[src/rtl/seq_detector_param.sv]
// ---------------------------------------------------------------------------
// seq_detector_param
//
// Serial sequence detector with a runtime-programmable pattern of 1..MAX_LEN
// bits. Detection compares a window of the most recent received bits against
// the configured pattern. The window is only trusted once enough fresh bits
// have arrived. Overlapping and non-overlapping matching are both supported,
// and a saturating match counter is included. Reset defaults reproduce the
// legacy fixed "11010" detector with overlap enabled.
//
// Parameters:
//   MAX_LEN  maximum pattern length (>= 5)
//   LEN_W    width of the length field (2**LEN_W > MAX_LEN)
//   CNT_W    width of the match counter
//
// Ports:
//   clk        rising-edge clock
//   rst        synchronous active-high reset (overrides everything)
//   inp        serial data bit, sampled when in_valid=1
//   in_valid   qualifies inp
//   overlap    1 = overlapping matches, 0 = non-overlapping
//   pat_load   load pat_val/pat_len and clear all progress
//   pat_val    pattern; first-received bit aligns with pat_val[len-1]
//   pat_len    pattern length (clamped to 1..MAX_LEN on load)
//   outp       registered one-cycle match pulse
//   match_cnt  saturating number of matches
//   state      fill level: valid bits held since last clear, max cfg_len
// ---------------------------------------------------------------------------
module seq_detector_param #(
    parameter int MAX_LEN = 8,
    parameter int LEN_W   = 4,
    parameter int CNT_W   = 8
) (
    input  logic               clk,
    input  logic               rst,
    input  logic               inp,
    input  logic               in_valid,
    input  logic               overlap,
    input  logic               pat_load,
    input  logic [MAX_LEN-1:0] pat_val,
    input  logic [LEN_W-1:0]   pat_len,
    output logic               outp,
    output logic [CNT_W-1:0]   match_cnt,
    output logic [LEN_W-1:0]   state
);

    localparam logic [MAX_LEN-1:0] DEF_PAT   = MAX_LEN'(5'b11010);
    localparam logic [LEN_W-1:0]   DEF_LEN   = LEN_W'(5);
    localparam logic [LEN_W-1:0]   MAX_LEN_L = LEN_W'(MAX_LEN);
    localparam logic [CNT_W-1:0]   CNT_MAX   = {CNT_W{1'b1}};

    // Map a requested length onto the supported range 1..MAX_LEN.
    function automatic logic [LEN_W-1:0] clamp_len(input logic [LEN_W-1:0] len);
        logic [LEN_W-1:0] r;
        if (len == {LEN_W{1'b0}}) begin
            r = LEN_W'(1);
        end else if (len > MAX_LEN_L) begin
            r = MAX_LEN_L;
        end else begin
            r = len;
        end
        return r;
    endfunction

    // Mask that selects the low 'len' bits of the window.
    function automatic logic [MAX_LEN-1:0] len_mask(input logic [LEN_W-1:0] len);
        logic [MAX_LEN-1:0] m;
        for (int i = 0; i < MAX_LEN; i++) begin
            m[i] = (i < int'(len));
        end
        return m;
    endfunction

    logic [MAX_LEN-1:0] cfg_pat_q,   cfg_pat_d;
    logic [LEN_W-1:0]   cfg_len_q,   cfg_len_d;
    logic [MAX_LEN-1:0] hist_q,      hist_d;
    logic [LEN_W-1:0]   fill_q,      fill_d;
    logic               outp_q,      outp_d;
    logic [CNT_W-1:0]   match_cnt_q, match_cnt_d;

    logic [MAX_LEN-1:0] hist_shift_s;
    logic [LEN_W:0]     fill_inc_s;
    logic [LEN_W-1:0]   fill_next_s;
    logic               match_s;

    // Window compare on the would-be history, plus next-state selection.
    always_comb begin
        cfg_pat_d   = cfg_pat_q;
        cfg_len_d   = cfg_len_q;
        hist_d      = hist_q;
        fill_d      = fill_q;
        outp_d      = 1'b0;
        match_cnt_d = match_cnt_q;

        hist_shift_s = {hist_q[MAX_LEN-2:0], inp};
        // One extra bit so fill+1 cannot wrap when MAX_LEN == 2**LEN_W-1.
        fill_inc_s   = {1'b0, fill_q} + {{LEN_W{1'b0}}, 1'b1};
        if (fill_inc_s > {1'b0, cfg_len_q}) begin
            fill_next_s = cfg_len_q;
        end else begin
            fill_next_s = fill_inc_s[LEN_W-1:0];
        end
        // The fill gate keeps stale or reset-zero history from matching.
        match_s = (fill_next_s == cfg_len_q) &&
                  (((hist_shift_s ^ cfg_pat_q) & len_mask(cfg_len_q)) == {MAX_LEN{1'b0}});

        if (pat_load) begin
            cfg_pat_d   = pat_val;
            cfg_len_d   = clamp_len(pat_len);
            hist_d      = {MAX_LEN{1'b0}};
            fill_d      = {LEN_W{1'b0}};
            match_cnt_d = {CNT_W{1'b0}};
        end else if (in_valid) begin
            hist_d = hist_shift_s;
            outp_d = match_s;
            if (match_s && (match_cnt_q != CNT_MAX)) begin
                match_cnt_d = match_cnt_q + {{(CNT_W-1){1'b0}}, 1'b1};
            end else begin
                match_cnt_d = match_cnt_q;
            end
            // Non-overlapping mode needs a full set of fresh bits after a hit.
            if (match_s && !overlap) begin
                fill_d = {LEN_W{1'b0}};
            end else begin
                fill_d = fill_next_s;
            end
        end else begin
            outp_d = 1'b0;
        end
    end

    // State registers with synchronous reset to the legacy configuration.
    always_ff @(posedge clk) begin
        if (rst) begin
            cfg_pat_q   <= DEF_PAT;
            cfg_len_q   <= DEF_LEN;
            hist_q      <= {MAX_LEN{1'b0}};
            fill_q      <= {LEN_W{1'b0}};
            outp_q      <= 1'b0;
            match_cnt_q <= {CNT_W{1'b0}};
        end else begin
            cfg_pat_q   <= cfg_pat_d;
            cfg_len_q   <= cfg_len_d;
            hist_q      <= hist_d;
            fill_q      <= fill_d;
            outp_q      <= outp_d;
            match_cnt_q <= match_cnt_d;
        end
    end

    assign outp      = outp_q;
    assign match_cnt = match_cnt_q;
    assign state     = fill_q;

endmodule

[config.mk]
export PLATFORM = ihp-sg13g2
export DESIGN_NAME = seq_detector_param
export DESIGN_NICKNAME = d
export VERILOG_FILES = /design/src/rtl/seq_detector_param.sv
export SDC_FILE = /design/constraint.sdc
export NUM_CORES = 1
export LEC_CHECK = 0
export BUFFER_PORTS_ARGS = -buffer_cell sg13g2_buf_2
export CORE_UTILIZATION = 57
export DETAILED_ROUTE_END_ITERATION = 6
export GPL_TIMING_DRIVEN = 0
export PLACE_DENSITY_LB_ADDON = 0.15
export SLEW_MARGIN = 30
export SYNTH_ARGS = -nofsm -noshare
export SYNTH_HDL_FRONTEND = slang
export SYNTH_SLANG_ARGS = --single-unit
[constraint.sdc]
create_clock -name clk -period 1.5 [get_ports clk]
set_input_delay 0.075 -clock clk [delete_from_list [all_inputs] [get_ports clk]]
set_output_delay 0.075 -clock clk [all_outputs]
set_load 0.1 [all_outputs]
==> results.tsv, run 1 <==
stage	metric	value	unit
sta	fin_crit_sh	98.3	%
place	port_buffers	29	
sta	setup_viol	0	
synthesis	synth_seq_cells	32	
route	wl_per_cell	20.8	um
status	outcome	complete, no violations	
route	wirelength	6690	um
worst_setup_path	critPathRequiredTime	1.59	ns
synthesis	yosysMostFrequentCell	nand2_1	
worst_setup_path	crit_chain	buf_8 -> nor2_2 -> a21oi_2 -> nor3_2 -> nand4_1 -> nor4_2 -> buf_8 -> buf_16 -> nand3_1 -> a21oi_2	
worst_setup_path	crit_type	flop to flop	
grt	grtUsagemetal4	0.0764	%
synthesis	synthFlopType	dfrbpq_1	
floorplan	die_width	113	um
pwr	p_comb_share	9.0	%
pwr	clockPowerShare	25.5	%
floorplan	die_area	0.0127	sq mm
route	detail_route.vias_per_cell	5.48	
pwr	power.density	414	mW/mm^2
worst_setup_path	arrival	1.57	ns
grt	antenna_found_initial	0	
cells_and_area	fillerInstances	285	
job	maxCapViolations	0	
route	ant_nets	0	
cts	path_clk_slew	0.04	ns
synthesis	synth-seq-area-share	45.6	%
cts	cts_buffers	9	
synthesis	synth_area	0.00344	sq mm
grt	gr-max-usage-layer	Metal2	
synthesis	synthTopCellsByCount	nand2_1, dfrbpq_1, a21oi_1, nor2_1	
cts	insertion_delay	0.22	ns
grt	grt_pass1_vias	1692	
worst_setup_path	reg2reg_setup_slack	0.03	ns
cts	cts_max_level	3	
pwr	p_int	1.49	mW
floorplan	start_util	58.8	%
worst_setup_path	cp_max_fo	8	
pwr	power.share.sequential	65.4	%
cells_and_area	layout-drive-gt1-share	23.0	%
grt	grt_pass1_wl	10600	um
synthesis	syn_inst	227	
synthesis	synth_top_area_share	45.6	%
synthesis	yosysWarnings	1	
floorplan	rows	20	
sta	max_freq	0.678	GHz
worst_setup_path	critPathCaptureType	flop	
pwr	ir_drop	3770	uV
place	hpwl	5080	um
cells_and_area	final_core_util	74.7	%
hold_path	hold_path_class	input port to flop	
cells_and_area	areaGrowthSynthToFinish	27.0	%
route	dr.pass1.iters	6	
cts	cts_root_buf	buf_4	
grt	grt_usage	7.59	%
grt	grt_start_max_net_pins	9	
floorplan	die_h	113	um
sta	worst_pin_slew	0.214	ns
sta	slew_headroom	91.5	%
sta	rsz0062_at_grt	true	
sta	setup_tns	0	ns
route	drc	0	
sta	period_needed	1.47	ns
cts	cts_buffer_depth	2	
cts	clock_sinks	32	
pwr	power_leakage	115	nW
synthesis	synth_top_area_cell	dfrbpq_1	
pwr	sw_frac_of_total	17.2	%
cells_and_area	num_antenna_cells	0	
worst_setup_path	worst_setup_path_start_kind	flop	
floorplan	nWellTaps	0	
sta	hold_violations	0	
sta	slew_viol_final	0	
grt	grt.overflow.total	0	
floorplan	io_pins	31	
place	gp_congestion	0.454	
worst_setup_path	cpMaxStageDelayCell	nor4_2	
route	drt_iter0_drc	124	
pwr	p_total	1.81	mW
pwr	power_switching	0.310	mW
sta	drv_fanout	0	
synthesis	syn-mean-instance-area	15.1	sq um
grt	use_metal2	21.9	%
cells_and_area	finalNetCount	337	
cts	holdBufCountCts	0	
cts	cts_tree	done	
synthesis	synth_cell_types	32	
route	num_vias	1765	
floorplan	coreArea	0.00584	sq mm
worst_setup_path	max_stage_delay	0.23	ns
grt	grtUsagemetal3	9.88	%
sta	skew	0.00875	ns
synthesis	yosys-top-cells-area	dfrbpq_1, nand2_1, a21oi_1, o21ai_1, a21o_1	
## critical path, delay by kind of cell, from the launching register on
kind,cells,cell delay [ns]
AND/OR/NAND/NOR,5,0.72
buffers and inverters,3,0.28
AO/OA/AOI/OAI,2,0.17
flip-flops,1,0.19
## cell families after synthesis
family                    after synthesis  share of synthesized area [%]
and+or+nand+nor                        93                           23.3
muxes                                   4                           2.11
AOI/OAI and AO/OA                      62                           18.3
DFF                                    32                           45.6
xor gates and xnor gates                9                           3.80
buffers and inverters                  26                           6.65
other                                   1                          0.211
## routing by layer
metal / wire, um / part of all wire (%)
Metal4: 192 / 2.9
Metal5: 0 / 0
Metal3: 2570 / 38
Metal2: 3930 / 59
## registers in the layout (all words and copies together) (netlist names)
| name | flops |
|---|---|
| match_cnt | 8 |
| cfg_pat_q | 8 |
| state | 4 |
| hist_q | 7 |
| cfg_len_q | 4 |
| outp | 1 |
## timing repair
action,4_1_cts,5_1_grt
setup buffers,6,5
endpoints found under the setup margin,7,12
endpoints found under the hold margin,0,0
pin swaps,15,12
gates resized for setup,15,12
## stage by stage
step / cells / instance area (sq um) / hold WS [ns] / worst slack, ns
floorplan: 258 / 3670 / 0.181 / 0.0443
global placement: 287 / 3940 / 0.253 / 0.0269
detailed placement: 300 / 4030 / 0.255 / -0.321
CTS: 319 / 4300 / 0.0186 / 0.00161
global route: 322 / 4360 / 0.0114 / -0.0803
finish: 322 / 4360 / 0.0264 / 0.0252
## power by group through the flow
stage,clock network (mW),logic [mW],registers [mW]
after floorplan,0,0.0969,1.20
after global placement,0,0.139,1.19
after detailed placement,0,0.150,1.19
after CTS,0.470,0.153,1.18
after global routing,0.508,0.180,1.18
final,0.461,0.163,1.18
## path summary, 6_finish.rpt
check	depth (start not counted)	end	from
worst min-delay path	3	cfg_pat_q[6]	pat_val[6]
worst max register to register	10	match_cnt[2]	cfg_len_q[2]
worst max-delay path	10	match_cnt[2]	cfg_len_q[2]
worst min register to register	2	match_cnt[7]	match_cnt[7]
## cell usage in the layout, fill, tap and decap left out, types with 2 or more instances in the layout
master     n
a22oi_1    4
buf_4     11
buf_8      4
o21ai_1   15
nor2_1    15
a21o_1     9
and2_1     5
xnor2_1    6
nor2_2     2
buf_1     27
nor2b_1    3
mux2_1     4
a221oi_1   3
and3_1     2
nand2b_1   5
nor3_2     2
a21oi_2    4
xor2_1     3
tiehi     32
nor4_2     2
dfrbpq_1  22
or2_1      5
nand2_1   36
inv_1     14
a21oi_1   26
nor3_1     3
dfrbpq_2  10
nand3_1    7
buf_2     32
## final cells by class
class                   count  area [sq um]  area share (%)
clock buffers              14           167            3.83
repair buffers             52           504            11.6
inverters                  15          83.5            1.91
multi-input cells         168          1680            38.4
tie cells                  32           232            5.32
flip-flops and latches     32          1590            36.3
plain buffers               9           114            2.62
No activity file was read; power rests on OpenSTA's default activity.
==> run 2: changes to the inputs <==
--- a/config.mk
+++ b/config.mk
@@ -5,10 +5,12 @@
 export SDC_FILE = /design/constraint.sdc
 export NUM_CORES = 1
 export LEC_CHECK = 0
+export ABC_AREA = 1
 export BUFFER_PORTS_ARGS = -buffer_cell sg13g2_buf_2
-export CORE_UTILIZATION = 57
+export CORE_UTILIZATION = 56
 export DETAILED_ROUTE_END_ITERATION = 6
 export GPL_TIMING_DRIVEN = 0
+export MAX_ROUTING_LAYER = Metal4
 export PLACE_DENSITY_LB_ADDON = 0.15
 export SLEW_MARGIN = 30
 export SYNTH_ARGS = -nofsm -noshare
==> run 2 against run 1 <==
Register-to-register slack improved by 0.08 ns. Sequential cell count unchanged. Non-clock buffer count decreased by 14. Clock skew decreased by 0.0012 ns. Core utilization increased by 0.081 points. Largest cell class is now registers. Critical endpoint unchanged. Largest power group unchanged. First-iteration DRC count shrank 27%. Die area decreased by 4.4%. Cell count decreased by 4.7%.
==> results.tsv, run 2 <==
stage	metric	value	unit
status	outcome	complete, no violations	
worst_setup_path	cp_top_family	simple AND/OR/NAND/NOR gates	
pwr	power_switching	0.332	mW
sta	slew_viol_final	0	
hold_path	hold_path_class	input port to flop	
floorplan	die_h	110	um
synthesis	synth_seq_cells	32	
place	gp_congestion	0.574	
synthesis	synth-seq-area-share	49.6	%
grt	grt_start_max_net_pins	9	
place	hpwl	4560	um
route	drc	0	
grt	grt_pass1_vias	1572	
worst_setup_path	arrival	1.50	ns
grt	grt_pass1_wl	9220	um
synthesis	synthTopCellsByCount	nand2_1, a21oi_1, dfrbpq_1, inv_1, o21ai_1	
worst_setup_path	reg2reg_setup_slack	0.10	ns
cts	cts_buffers	9	
pwr	ir_drop	6470	uV
cells_and_area	num_antenna_cells	0	
route	ant_nets	0	
sta	holdWs	0.0233	ns
pwr	p_int	1.51	mW
hold_path	holdCritStartpoint	pat_val[6]	
sta	max_freq	0.716	GHz
synthesis	syn_inst	218	
cts	cts_buffer_depth	2	
floorplan	nWellTaps	0	
pwr	power.share.sequential	64.9	%
sta	fin_crit_sh	93.1	%
cts	clock_sinks	32	
worst_setup_path	rr_worst_depth	11	
grt	grt.overflow.total	0	
synthesis	synthFlopType	dfrbpq_1	
route	wirelength	5960	um
floorplan	start_util	59.2	%
synthesis	synth_top_area_cell	dfrbpq_1	
grt	grt_usage	9.83	%
floorplan	die_width	110	um
cts	cts_tree	done	
hold_path	hold_end	cfg_pat_q[6]	
synthesis	synth_top_area_share	49.6	%
worst_setup_path	critPathRequiredTime	1.60	ns
synthesis	synth_area	0.00316	sq mm
worst_setup_path	crit_path_start	match_cnt[0]	
cells_and_area	fillerInstances	270	
pwr	sw_frac_of_total	18.0	%
cts	path_clk_slew	0.04	ns
place	port_buffers	28	
pwr	p_total	1.84	mW
worst_setup_path	cp_max_fo	8	
cts	cts_max_level	3	
pwr	clockPowerShare	26.6	%
sta	hold_violations	0	
worst_setup_path	crit_chain	nand2_2 -> nor2b_1 -> nand2_1 -> nor2b_2 -> nand2_2 -> nor2b_1 -> a21oi_1 -> nor2b_2 -> buf_8 -> a21oi_1 -> nor2b_2	
cells_and_area	final_cell_mix	nand2_1, a21oi_1, tiehi	
floorplan	die_area	0.0121	sq mm
sta	drv_fanout	0	
route	drt_iter0_drc	90	
cells_and_area	areaGrowthSynthToFinish	26.4	%
worst_setup_path	rr_endpoint	match_cnt[2]	
route	wl_per_cell	19.4	um
cells_and_area	layout-drive-gt1-share	21.2	%
sta	rsz0062_at_grt	true	
synthesis	yosys-top-cells-area	dfrbpq_1, a21oi_1, nand2_1, o21ai_1, inv_1	
worst_setup_path	worst_setup_path_start_kind	flop	
synthesis	yosysMostFrequentCell	nand2_1	
sta	slew_headroom	91.3	%
cells_and_area	final_common_cell	nand2_1	
route	detail_route.vias_per_cell	5.13	
pwr	p_comb_share	8.5	%
synthesis	yosysWarnings	1	
pwr	power.density	461	mW/mm^2
hold_path	holdPathStages	3	
pwr	power_leakage	102	nW
worst_setup_path	cpMaxStageDelayCell	dfrbpq_2	
floorplan	coreArea	0.00534	sq mm
route	dr.pass1.iters	4	
grt	antenna_found_initial	0	
worst_setup_path	crit_type	flop to flop	
worst_setup_path	critPathMostFrequentCell	nor2b_2	
sta	period_needed	1.40	ns
cts	cts_root_buf	buf_4	
worst_setup_path	max_stage_delay	0.22	ns
worst_setup_path	critPathBufInv	1	
synthesis	synth_cell_types	22	
floorplan	io_pins	31	
sta	setup_viol	0	
sta	setup_tns	0	ns
cells_and_area	finalNetCount	320	
synthesis	syn-mean-instance-area	14.5	sq um
floorplan	rows	19	
worst_setup_path	rr_startpoint	match_cnt[0]	
route	num_vias	1575	
job	maxCapViolations	0	
sta	skew	0.00759	ns
cts	insertion_delay	0.22	ns
worst_setup_path	critPathCaptureType	flop	
sta	worst_pin_slew	0.217	ns
-- run 2: timing repair --
action                     4_1_cts  5_1_grt
setup endpoints to repair        6       11
pin swaps                        0        2
setup buffers                    0        5
gates cloned                     0        0
resized for setup                1        7
hold endpoints to repair         0        3
hold buffers                     0        3
-- run 2: how the worst max path moves through the flow --
stage	end	slack [ns]	cells past startpoint
4_1_cts	match_cnt[2]	0.02	11
3_3_place_gp	match_cnt[4]	0.09	13
2_1_floorplan	match_cnt[4]	0.04	13
3_5_place_dp	match_cnt[4]	-0.008	14
6_report	match_cnt[2]	0.10	11
5_1_grt	match_cnt[4]	-0.02	14
-- run 2: metrics by stage --
stage / area [sq um] / std cells / setup slack (ns) / utilization (%)
finish: 4000 / 307 / 0.104 / 74.8
global route: 4000 / 307 / -0.0199 / 74.8
CTS: 3880 / 299 / 0.0213 / 72.6
detailed placement: 3690 / 283 / -0.00790 / 69.1
global placement: 3650 / 277 / 0.0911 / 68.3
floorplan: 3400 / 249 / 0.0429 / -
-- run 2: metal layers --
metal / wire length [um] / global-route usage [%] / up-vias
Metal5: 0 / - / -
Metal4: 179 / 0 / 0
Metal3: 2270 / 9.97 / 41
Metal2: 3510 / 19.5 / 664
Metal1: - / - / 870
-- run 2: cell families after synthesis --
logic type / after synthesis / synth area share (%)
AO/OA/AOI/OAI: 60 / 17.7
flip-flops: 32 / 49.6
XOR/XNOR: 10 / 4.59
buffers and inverters: 36 / 6.66
other: 1 / 0.230
AND/OR/NAND/NOR: 79 / 21.2
-- run 2: final cells by class --
cell class                 count  area [sq um]  area share [%]
tie                           32           232            5.81
clock buffer                  16           181            4.54
inverter                      31           174            4.36
buffer                         5          36.3           0.908
timing repair buffer          42           399            9.99
sequential                    32          1580            39.5
multi-input combinational    149          1390            34.9
-- run 2: power by group through the flow --
stage          Sequential [mW]  Combinational (mW)  Clock [mW]
2_1_floorplan             1.21              0.0951           0
3_3_place_gp              1.21               0.137           0
3_5_place_dp              1.21               0.145           0
4_1_cts                   1.20               0.146       0.497
5_1_grt                   1.20               0.176       0.537
6_report                  1.20               0.157       0.489
-- run 2: worst min-delay path, delay by kind of cell --
kind | cells | cell delay [ns]
AO/OA/AOI/OAI | 1 | 0.05
buffers and inverters | 2 | 0.09
==> run 3: changes to the inputs <==
--- a/config.mk
+++ b/config.mk
@@ -7,7 +7,9 @@
 export LEC_CHECK = 0
 export ABC_AREA = 1
 export BUFFER_PORTS_ARGS = -buffer_cell sg13g2_buf_2
-export CORE_UTILIZATION = 56
+export CELL_PAD_IN_SITES_DETAIL_PLACEMENT = 2
+export CELL_PAD_IN_SITES_GLOBAL_PLACEMENT = 2
+export CORE_UTILIZATION = 36
 export DETAILED_ROUTE_END_ITERATION = 6
 export GPL_TIMING_DRIVEN = 0
 export MAX_ROUTING_LAYER = Metal4
==> run 3 against run 2 <==
Global-route usage is 1.4 points lower. Maximum frequency is 1.1% higher. Sequential cell count did not move. Combinational power is essentially flat. Critical path type unchanged. Highest routed layer unchanged.
==> results.tsv, run 3 (synthesis gave the netlist of run 2 again) <==
stage	metric	value	unit
status	outcome	complete, no violations	
route	dr.pass1.iters	3	
grt	grt_usage	8.38	%
cts	cts_buffers	9	
place	hpwl	5270	um
sta	hold_violations	0	
worst_setup_path	arrival	1.48	ns
worst_setup_path	cp_max_fo	8	
cells_and_area	finalNetCount	327	
worst_setup_path	worst_setup_path_start_kind	flop	
route	metal4_length	28	um
floorplan	io_pins	31	
place	port_buffers	28	
sta	setup_tns	0	ns
cells_and_area	final_cell_mix	nand2_1, a21oi_1, tiehi	
grt	antenna_found_initial	0	
pwr	ir_drop	4750	uV
route	detail_route.vias_per_cell	5.07	
pwr	clockPowerShare	26.7	%
pwr	power_leakage	283	nW
cts	clock_sinks	32	
route	wl_per_cell	21.8	um
worst_setup_path	crit_type	flop to flop	
route	drt_iter0_drc	46	
worst_setup_path	critPathRequiredTime	1.60	ns
place	post-place-ws	-0.109	ns
job	maxCapViolations	0	
sta	drv_fanout	0	
floorplan	start_util	37.4	%
hold_path	hold_end	cfg_pat_q[6]	
worst_setup_path	rr_endpoint	match_cnt[2]	
sta	period_needed	1.38	ns
floorplan	die_h	129	um
sta	slew_headroom	91.2	%
sta	final.setup.worst_slack	0.119	ns
route	num_vias	1592	
floorplan	rows	24	
worst_setup_path	reg2reg_setup_slack	0.12	ns
floorplan	die_area	0.0166	sq mm
route	drc	0	
cts	cts_buffer_depth	2	
sta	fin_crit_sh	92.0	%
sta	worst_pin_slew	0.220	ns
pwr	p_int	1.51	mW
route	wl_metal3	2710	um
grt	grt_pass1_wl	10800	um
hold_path	holdPathStages	3	
cts	insertion_delay	0.22	ns
pwr	p_total	1.85	mW
pwr	power_switching	0.339	mW
sta	skew	0.00519	ns
worst_setup_path	rr_startpoint	state[0]	
cells_and_area	fillerInstances	585	
cells_and_area	final_area	0.00404	sq mm
cells_and_area	areaGrowthSynthToFinish	27.7	%
cells_and_area	layout-drive-gt1-share	22.6	%
place	gp_congestion	0.567	
cells_and_area	final_core_util	47.8	%
hold_path	hold_path_class	input port to flop	
route	ant_nets	0	
cts	cts_root_buf	buf_4	
sta	max_freq	0.724	GHz
cts	path_clk_slew	0.04	ns
worst_setup_path	rr_worst_depth	15	
floorplan	die_width	129	um
cts	cts_max_level	3	
cells_and_area	num_antenna_cells	0	
grt	grt_start_max_net_pins	9	
grt	grt.overflow.total	0	
place	dpl_cell_area	0.00369	sq mm
worst_setup_path	critPathCaptureType	flop	
cts	cts_tree	done	
route	wirelength	6840	um
pwr	p_comb_share	8.5	%
pwr	power.share.sequential	64.8	%
grt	grt_pass1_vias	1740	
hold_path	holdCritStartpoint	pat_val[6]	
floorplan	coreArea	0.00845	sq mm
pwr	power.density	458	mW/mm^2
cells_and_area	final_common_cell	nand2_1	
sta	slew_viol_final	0	
sta	setup_viol	0	
cts	holdBufCountCts	0	
route	metal2_length	4110	um
pwr	sw_frac_of_total	18.4	%
floorplan	nWellTaps	0	
run 3: cell types whose count changed in the layout (fill, tap and decap cells not counted), sizes merged:
cell | previous run | this run
buf | 60 | 70
dlygate4sd3 | 3 | 0
run 3: worst max path at each step:
stage          startpoint            to  slack, ns  depth (start not counted)
5_1_grt          state[0]      state[3]      -0.02                         13
2_1_floorplan    state[1]  match_cnt[4]       0.04                         13
6_report         state[0]  match_cnt[2]       0.12                         15
3_3_place_gp     state[0]  match_cnt[4]       0.02                         13
3_5_place_dp     state[1]  match_cnt[2]      -0.11                         14
4_1_cts          state[0]  match_cnt[2]       0.01                         15
run 3: power by group through the flow:
stage,sequential (mW),combinational (mW),clock (mW)
after global placement,1.21,0.143,0
final,1.20,0.158,0.493
after detailed placement,1.21,0.151,0
after global routing,1.20,0.180,0.556
after floorplan,1.21,0.0951,0
after CTS,1.20,0.152,0.512
run 3: what timing repair did:
action | CTS | global route
setup buffers | 2 | 13
pin swaps | 0 | 3
gates resized for setup | 4 | 9
endpoints found under the setup margin | 7 | 11
run 3: final cells by class:
type	instances	area (sq um)	share of cell area [%]
tie cells	32	232	5.76
inverters	31	176	4.36
repair buffers	49	425	10.5
plain buffers	5	36.3	0.899
flip-flops and latches	32	1580	39.2
clock buffers	16	181	4.50
multi-input cells	149	1400	34.8
run 3: metrics by stage:
step,cells,hold WS (ns)
2_1_floorplan,249,0.131
3_3_place_gp,277,0.243
3_5_place_dp,283,0.247
4_1_cts,301,0.0104
5_1_grt,314,0.00599
6_report,314,0.0195
run 3: routing by layer:
layer | track usage (%) | part of all wire (%) | up-vias
Metal1 | - | - | 883
Metal2 | 16.0 | 60 | 703
Metal3 | 8.95 | 40 | 6
Metal4 | 0 | 0.41 | 0
Metal5 | - | 0 | -
run 3: worst max-delay path, cell delays in order (launching register included):
cell	delay (ns)
dfrbpq_2	0.22
nand3_1	0.07
buf_2	0.11
nand2_2	0.06
nand2_1	0.05
nand2_1	0.08
a21oi_2	0.10
nand2_2	0.07
nand2_2	0.04
nand2_2	0.07
nor2b_2	0.08
buf_8	0.10
inv_4	0.04
nor2_2	0.07
nor2_1	0.07
nor2b_2	0.04
